==> src/rtl/exec_pipe.sv <==
// Handshaked execute stage: rhs = (X op O) + A, with a multi-cycle multiply.
// Optional macro EXEC_PIPE_SRA_EN turns reserved op 0100 into an arithmetic shift right.
module exec_pipe #(
  parameter int WIDTH      = 32,
  parameter int MUL_STAGES = 3
) (
  input  logic             clk,
  input  logic             reset_n,
  input  logic             flush,
  input  logic             in_valid,
  output logic             in_ready,
  input  logic [3:0]       op,
  input  logic             swap,
  input  logic [WIDTH-1:0] X,
  input  logic [WIDTH-1:0] Y,
  input  logic [WIDTH-1:0] I,
  output logic             out_valid,
  input  logic             out_ready,
  output logic [WIDTH-1:0] rhs,
  output logic             out_err
);

  localparam int CW = (MUL_STAGES > 1) ? $clog2(MUL_STAGES) : 1;
  localparam logic [WIDTH-1:0] W_LIM = WIDTH'(WIDTH);

  typedef enum logic [1:0] {
    IDLE = 2'd0,
    MUL  = 2'd1,
    DONE = 2'd2
  } state_t;

  state_t           state_q, state_d;
  logic [CW-1:0]    cnt_q, cnt_d;
  logic [WIDTH-1:0] rhs_q, rhs_d;
  logic             err_q, err_d;
  logic [WIDTH-1:0] mx_q, mx_d;
  logic [WIDTH-1:0] mo_q, mo_d;
  logic [WIDTH-1:0] ma_q, ma_d;

  logic [WIDTH-1:0] opo, opa;
  logic [WIDTH-1:0] alu_raw, alu_res, mul_res;
  logic             alu_err;
  logic             is_mul, acc;

  assign opo = swap ? I : Y;
  assign opa = swap ? Y : I;

  always_comb begin
    alu_raw = '0;
    alu_err = 1'b0;
    case (op)
      4'b0000: alu_raw = X | opo;
      4'b0001: alu_raw = X & opo;
      4'b0010: alu_raw = X + opo;
      // Only the single-cycle build multiplies here; otherwise the MUL state owns it.
      4'b0011: if (MUL_STAGES == 1) alu_raw = X * opo;
      4'b0101: alu_raw = (opo >= W_LIM) ? '0 : (X << opo);
      4'b0110: alu_raw = {WIDTH{$signed(X) < $signed(opo)}};
      4'b0111: alu_raw = {WIDTH{X == opo}};
      4'b1000: alu_raw = {WIDTH{$signed(X) > $signed(opo)}};
      4'b1001: alu_raw = X & ~opo;
      4'b1010: alu_raw = X ^ opo;
      4'b1011: alu_raw = X - opo;
      4'b1100: alu_raw = ~(X ^ opo);
      4'b1101: alu_raw = (opo >= W_LIM) ? '0 : (X >> opo);
      4'b1110: alu_raw = {WIDTH{X != opo}};
`ifdef EXEC_PIPE_SRA_EN
      4'b0100: alu_raw = (opo >= W_LIM) ? {WIDTH{X[WIDTH-1]}} : ($signed(X) >>> opo);
`else
      4'b0100: alu_err = 1'b1;
`endif
      default: alu_err = 1'b1;
    endcase
  end

  assign alu_res  = alu_err ? '0 : (alu_raw + opa);
  assign mul_res  = (mx_q * mo_q) + ma_q;
  assign is_mul   = (op == 4'b0011);
  assign in_ready = (state_q == IDLE) | ((state_q == DONE) & out_ready);
  assign acc      = in_valid & in_ready & ~flush;

  always_comb begin
    state_d = state_q;
    cnt_d   = cnt_q;
    rhs_d   = rhs_q;
    err_d   = err_q;
    mx_d    = mx_q;
    mo_d    = mo_q;
    ma_d    = ma_q;
    if (flush) begin
      state_d = IDLE;
      cnt_d   = '0;
    end else begin
      case (state_q)
        IDLE, DONE: begin
          if ((state_q == DONE) && out_ready) state_d = IDLE;
          if (acc) begin
            if (is_mul && (MUL_STAGES > 1)) begin
              state_d = MUL;
              cnt_d   = CW'(MUL_STAGES - 1);
              mx_d    = X;
              mo_d    = opo;
              ma_d    = opa;
            end else begin
              state_d = DONE;
              rhs_d   = alu_res;
              err_d   = alu_err;
            end
          end
        end
        MUL: begin
          if (cnt_q == CW'(1)) begin
            state_d = DONE;
            cnt_d   = '0;
            rhs_d   = mul_res;
            err_d   = 1'b0;
          end else begin
            cnt_d = cnt_q - CW'(1);
          end
        end
        default: state_d = IDLE;
      endcase
    end
  end

  always_ff @(posedge clk or negedge reset_n) begin
    if (!reset_n) begin
      state_q <= IDLE;
      cnt_q   <= '0;
      rhs_q   <= '0;
      err_q   <= 1'b0;
      mx_q    <= '0;
      mo_q    <= '0;
      ma_q    <= '0;
    end else begin
      state_q <= state_d;
      cnt_q   <= cnt_d;
      rhs_q   <= rhs_d;
      err_q   <= err_d;
      mx_q    <= mx_d;
      mo_q    <= mo_d;
      ma_q    <= ma_d;
    end
  end

  assign out_valid = (state_q == DONE);
  assign rhs       = rhs_q;
  assign out_err   = err_q;

endmodule

==> config.mk <==
export PLATFORM = ihp-sg13g2
export DESIGN_NAME = exec_pipe
export DESIGN_NICKNAME = d
export VERILOG_FILES = /design/src/rtl/exec_pipe.sv
export SDC_FILE = /design/constraint.sdc
export NUM_CORES = 2
export LEC_CHECK = 0
export BUFFER_PORTS_ARGS = -buffer_cell sg13g2_buf_2
export CAP_MARGIN = 20
export CELL_PAD_IN_SITES_DETAIL_PLACEMENT = 1
export CELL_PAD_IN_SITES_GLOBAL_PLACEMENT = 1
export CORE_ASPECT_RATIO = 0.75
export CORE_MARGIN = 30
export CORE_UTILIZATION = 45
export DETAILED_ROUTE_END_ITERATION = 7
export MAX_ROUTING_LAYER = Metal4
export PLACE_DENSITY_LB_ADDON = 0.1
export SETUP_SLACK_MARGIN = 0.4
export SYNTH_ARGS = -nofsm -noshare
export SYNTH_HDL_FRONTEND = slang
export SYNTH_SLANG_ARGS = --single-unit
==> constraint.sdc <==
create_clock -name clk -period 7.9 [get_ports clk]
set_input_delay 0.395 -clock clk [delete_from_list [all_inputs] [get_ports clk]]
set_output_delay 0.395 -clock clk [all_outputs]
set_load 0.02 [all_outputs]
## Word level (Yosys, flattened, before mapping)

Index checks and enable logic that the tools add are counted.

- Add/sub/neg operators: 5
- $mul: 1
- Magnitude comparators: 3
- Eq/ne operators: 25
- Shift-type cells: 2
- Multiplexer cells: 26
- Bitwise logic cells: 11
- Reduce and logical (&&, ||, !) cells: 11

Operator list:

| cell | number |
|---|---|
| 32-bit case mux with 13 select lines | 1 |
| 32-bit two-way mux | 8 |
| 32-bit adder | 3 |
| 32-bit AND | 2 |
| 32-bit inverter | 2 |
| 32-bit case mux with 2 select lines | 1 |
| 32-bit == test | 1 |
| 32-bit by 6-bit greater-or-equal comparator with 1-bit output, second input constant | 1 |
| 32-bit greater-than comparator | 1 |
| 32-bit < comparator | 1 |
| 32-bit by 32-bit multiplier with 32-bit output | 1 |
| 32-bit != test | 1 |
| 32-bit bitwise OR | 1 |
| 32-bit by 32-bit left shift with 32-bit output | 1 |
| 32-bit by 32-bit >> shifter with 32-bit output | 1 |
| 32-bit subtractor | 1 |
| 32-bit bitwise XOR | 1 |
| 4-bit == test, second input constant | 7 |
| 2-bit two-way mux | 9 |
| 14-bit OR reduction | 1 |
| 4-bit by 3-bit == test with 1-bit output, second input constant | 3 |
| 3-bit != test, second input constant | 3 |
| 4-bit by 2-bit == test with 1-bit output, second input constant | 2 |
| 2-bit case mux with 2 select lines | 2 |
| other kinds (21) | 29 |

- Bits in registers: 133
- Input bits: 106
- Output and inout bits: 35
- Word-level logic and storage cells: 91

## Depth between registers and ports, before layout

- Depth after elaboration: 9
- Depth in mapped cells: 43
- Mapped depth without buffers: 33

## Worst setup path after synthesis

No wires, ideal clock.

- Path type: input to register
- From: input port swap
- To: register rhs_q[31] (netlist: rhs[31])
- Setup time: 0.122 ns
- Arrival: 4.670 ns
- Required time: 7.778 ns
- Slack: 3.107 ns
- Stages on the path: 42
- Buffers on the path: 9
- Cells stage by stage: buf_8 buf_8 buf_8 buf_4 mux2_1 buf_2 xnor2_1 buf_2 nand4_1 nor4_1 nand4_1 mux2_1 and2_1 nor3_1 a221oi_1 buf_4 buf_4 o21ai_1 (+6 left out) nor2b_1 o21ai_1 a21oi_1 nor2_1 a21oi_1 a21oi_1 a21o_1 a21o_1 a21oi_1 a21oi_1 a21oi_1 a21oi_1 nand2_1 a21oi_1 a21oi_1 o21ai_1 xnor2_1 o21ai_1

- Cells in the longest elaborated chain, start to end: 9
- Elaborated cells on any way between the ends: 25
- Classes of those cells: 3 x add/sub; 3 x order compare; 2 x eq/ne; 2 x shift; 9 x mux; 6 x bitwise

Ends and longest elaborated chain:

| what | line | RTL |
|---|---|---|
| from (decl) | 13 | `input logic swap,` |
| 32-bit two-way mux | 45 | `assign opo = swap ? I : Y;` |
| 32-bit by 6-bit greater-or-equal comparator with 1-bit output (tied with other cells) | 57, 65 |  |
| 32-bit two-way mux (tied with other cells) | 65 | `4'b1101: alu_raw = (opo >= W_LIM) ? '0 : (X >> opo);` |
| 32-bit case mux with 13 select lines | 51 | `case (op)` |
| 32-bit adder (*) | 76 | `assign alu_res = alu_err ? '0 : (alu_raw + opa);` |
| 32-bit two-way mux (*) | 76 |  |
| 32-bit two-way mux (*) | 98 | `if (is_mul && (MUL_STAGES > 1)) begin` |
| 32-bit two-way mux (*) | 97 | `if (acc) begin` |
| 32-bit case mux with 2 select lines (*) | 94 | `case (state_q)` |
| to (signal assigned) | 138 | `rhs_q <= rhs_d;` |
| to (decl) | 34 | `logic [WIDTH-1:0] rhs_q, rhs_d;` |

Mark *: on every way between the ends. The rest lies on a longest branch, timed or not. The select of a mux whose other input is x is not followed.
A chain may end at the register's enable or synchronous reset.

## Worst setup path after layout

Same ends and word-level chain as after synthesis.

==> reports/results.md <==
• 0.51 ns — largest stage delay on the critical path
• in2reg — hold crit path type
• 0.181 — proportion of netlist area held by the largest area contributor
• 133 — sinks on the clock net
• 12085 — count of filler cells inserted in the layout
• sg13g2_a221oi_1 — master of the slowest instance on the critical path
• 0 — post-CTS repair timing setup buffer count
• 7.18 mV — maximum ir drop on the vdd rail
• 0 — Antenna Diode Count
• 0.265 ns — final-layout worst hold slack
• 0 — number of well taps
• flip-flop — capturing element type of the critical path
• primary input — critical path launch point type
• 8 — peak fanout along the critical path
• sg13g2_nand2_1, sg13g2_xnor2_1, sg13g2_o21ai_1 — top post-synthesis cells by count
• 5 — total iterations of the first detailed-routing run
• 43454 — number of vias after detailed routing
• 0.02 ns — CTS clk-pin slew, worst paths
• 0.748 ns — actual slew at the worst max-slew pin
• 0.0143 ns — Final Skew
• compound AO/OA/AOI/OAI gates — family with the most delay on the worst path
• 11.0 um2 — synthesized area per cell
• 0.230 — area share of xor/xnor cells in the synthesized design
• 44380 — number of global-route vias before repair
• 0 ns — Setup TNS
• 0.205 — share of the synthesized area in compound gates (AO/OA/AOI/OAI)
• 338000 um — global-route wire length before repair
• 140 — number of buffers inserted by port buffering
• built — TritonCTS clock tree
• 402 um — Die Y-Extent
• 6375 — number of standard cells after synthesis
• 36.7 um — routed wire length per instance
• 6481 — Synth Net Count
• 37 — Yosys cell types
• 0.0566 mm2 — combined area of the multi-input logic cells
• 143 MHz — Peak Freq
• max-fanout violations — violated checks
• 201000 um — detailed placer's ending HPWL
• 7.18 ns — WP data arrival
• 7 — count of buffer and inverter cells on the critical path
• 233000 um — DRT Wirelength
• 6450 — nets
• 0 — GRT overflow
• finished with violations — status
• 3 — number of buffers on the longest clock path
• 163 mW/mm2 — power density cells
• 0.458 — final core area utilization
• 133 — count of state elements after synthesis
• 0.302 — simple logic cell fraction of the synthesized area
• 0 — final number of hold-violating endpoints
• 7.01 ns — time the final worst path needs with I/O delays and setup
• 17 — largest net degree at the start of global routing
• 0.0702 mm2 — netlist area before placement
• sg13g2_xnor2_1 — post-synth top area cell
• 0 — initial antenna violation count
• 0.0687 mm2 — post-detailed-placement cell area
• sg13g2_a21oi_1 — crit-path most repeated cell
• 8.07 ns — worst path required time
• 4890 nW — static leakage power
• 49 — Inserted Clock Buffers
• sg13g2_buf_16 — Clock Root Buffer
• 516 um — die boundary width
• 0.887 — fin crit share
• sg13g2_dfrbpq_1 — dominant synthesized flop cell
• 0.194 — all-layer global routing usage
• 0.453 — starting density of the core
• 0 — # resized after CTS
• sg13g2_nand2_1 — most numerous cell in the Yosys netlist
• false — unrepaired setup endpoints after global routing
• 90 — site row count
• 0.0928 — post-synthesis sequential area ratio
• 141 — number of top-level pins
• 1 — max-fanout violation count
• 0 — count of final max-slew check failures
• 0.702 — worst slew slack as a fraction of its limit
• 1 — number of warnings printed during yosys synthesis
• 0 — remaining antenna violation count after routing
• 0.0325 — fraction of layout cells with a size suffix above 1
• simple AND/OR/NAND/NOR gates — largest family of logic cells by synthesized area
• 6.85 — Vias/cell
• 0.31 ns — clock latency on the worst-skew pair
• 2892 — Iteration-0 DRC Markers
• 0.743 — final weighted congestion in routability-driven placement
• 0.155 mm2 — Core Box Area
• 0.207 mm2 — full die area
• 0.0710 mm2 — cell area after layout
• in2reg — Worst Path Class, Setup
• 0.0697 — mux contribution to synthesized area
• 0 — setup-violating endpoint count in the final report
• 5 — number of levels the H-tree was split into
• sg13g2_xnor2_1, sg13g2_nand2_1, sg13g2_dfrbpq_1 — cell types with the largest area share after synthesis
• 0 — remaining routing DRC violations
• 0 — max_cap viols
• 1.11% — area delta synth->final
• 0.00652 mm2 — Storage cell area
• 0 — hold buffer count at CTS
kinds of logic after synthesis:
group / Yosys count
buf+inv: 857
simple gates: 2565
mux: 240
compound gates: 1466
xor+xnor: 1114
flops: 133
stage by stage:
stage | std cells | total power, W | setup slack [ns]
final | 6347 | 0.0115 | 0.893
after global routing | 6347 | 0.0124 | 0.654
after CTS | 6347 | 0.0115 | 1.26
after detailed placement | 6293 | 0.0102 | 0.981
after global placement | 6293 | 0.0100 | 1.26
after floorplan | 6375 | 0.00795 | 3.11
worst reg2reg max path, delay by kind of cell, from the launching register on:
| kind | cells | stage delay (ns) |
|---|---|---|
| flops | 1 | 0.25 |
| compound gates | 21 | 3.31 |
| buf+inv | 4 | 0.89 |
| simple gates | 9 | 1.35 |
| xor+xnor | 3 | 0.54 |
layout by cell type, fill, tap and decap left out:
master and count:
sg13g2_inv_1 173, sg13g2_nand2_2 2, sg13g2_nor2_1 496, sg13g2_mux2_1 213, sg13g2_nor3_2 3, sg13g2_a21oi_1 437, sg13g2_buf_16 49, sg13g2_nor3_1 105
sg13g2_a21o_1 92, sg13g2_xnor2_1 876, sg13g2_and2_1 239, sg13g2_mux4_1 27, sg13g2_a221oi_1 82, sg13g2_buf_2 142, sg13g2_a21oi_2 5, sg13g2_nor4_1 43
sg13g2_nor2b_1 92, sg13g2_inv_2 1, sg13g2_or3_1 24, sg13g2_o21ai_1 706, sg13g2_nand3_1 141, sg13g2_and4_1 16, sg13g2_buf_1 464, sg13g2_or2_1 156
sg13g2_nor2_2 1, sg13g2_a22oi_1 144, sg13g2_nand2b_1 124, sg13g2_nand3b_1 17, sg13g2_nand4_1 69, sg13g2_xor2_1 238, sg13g2_nand2_1 999, sg13g2_and3_1 27
sg13g2_or4_1 8, sg13g2_nor4_2 3, sg13g2_dfrbpq_1 133
path summary, 6_finish.rpt:
check                                    startpoint                    to  slack [ns]  depth (start not counted)
worst max register to register  mx_q[1]$_DFFE_PN0P_   rhs[31]$_DFFE_PN0P_        1.40                         37
worst min register to register  rhs[15]$_DFFE_PN0P_   rhs[15]$_DFFE_PN0P_        0.28                          2
worst max-delay path                           swap   rhs[31]$_DFFE_PN0P_        0.89                         40
min in group asynchronous                   reset_n   ma_q[9]$_DFFE_PN0P_        0.33                          1
worst min-delay path                          flush  cnt_q[1]$_DFFE_PN0P_        0.26                          2
max in group asynchronous                   reset_n  mo_q[29]$_DFFE_PN0P_        6.11                          7
final cells by class:
class,instances,area share
Clock buffer,49,0.0313
Sequential cell,133,0.0918
Multi-Input combinational cell,5385,0.798
Inverter,169,0.0130
Timing Repair Buffer,606,0.0656
Clock inverter,5,0.000383
routing by layer:
layer,wire length [um],track usage,vias up
Metal2,104000,0.302,20947
Metal1,-,-,21144
Metal5,0,-,-
Metal3,118000,0.259,1363
Metal4,11100,0.00301,0
where the power goes:
part / total [W] / internal (W) / switching (W)
Combinational: 0.00902 / 0.00334 / 0.00569
Sequential: 0.00129 / 0.00113 / 0.000165
Clock: 0.00123 / 0.000899 / 0.000324
Total: 0.0115 / 0.00536 / 0.00618
sequential cells by signal (all words and copies together) (netlist names):
name,flops
ma_q,32
mo_q,32
mx_q,32
rhs,32
cnt_q,2
state_q,2
out_err,1
Note: power is estimated with default switching activity, not from simulation.
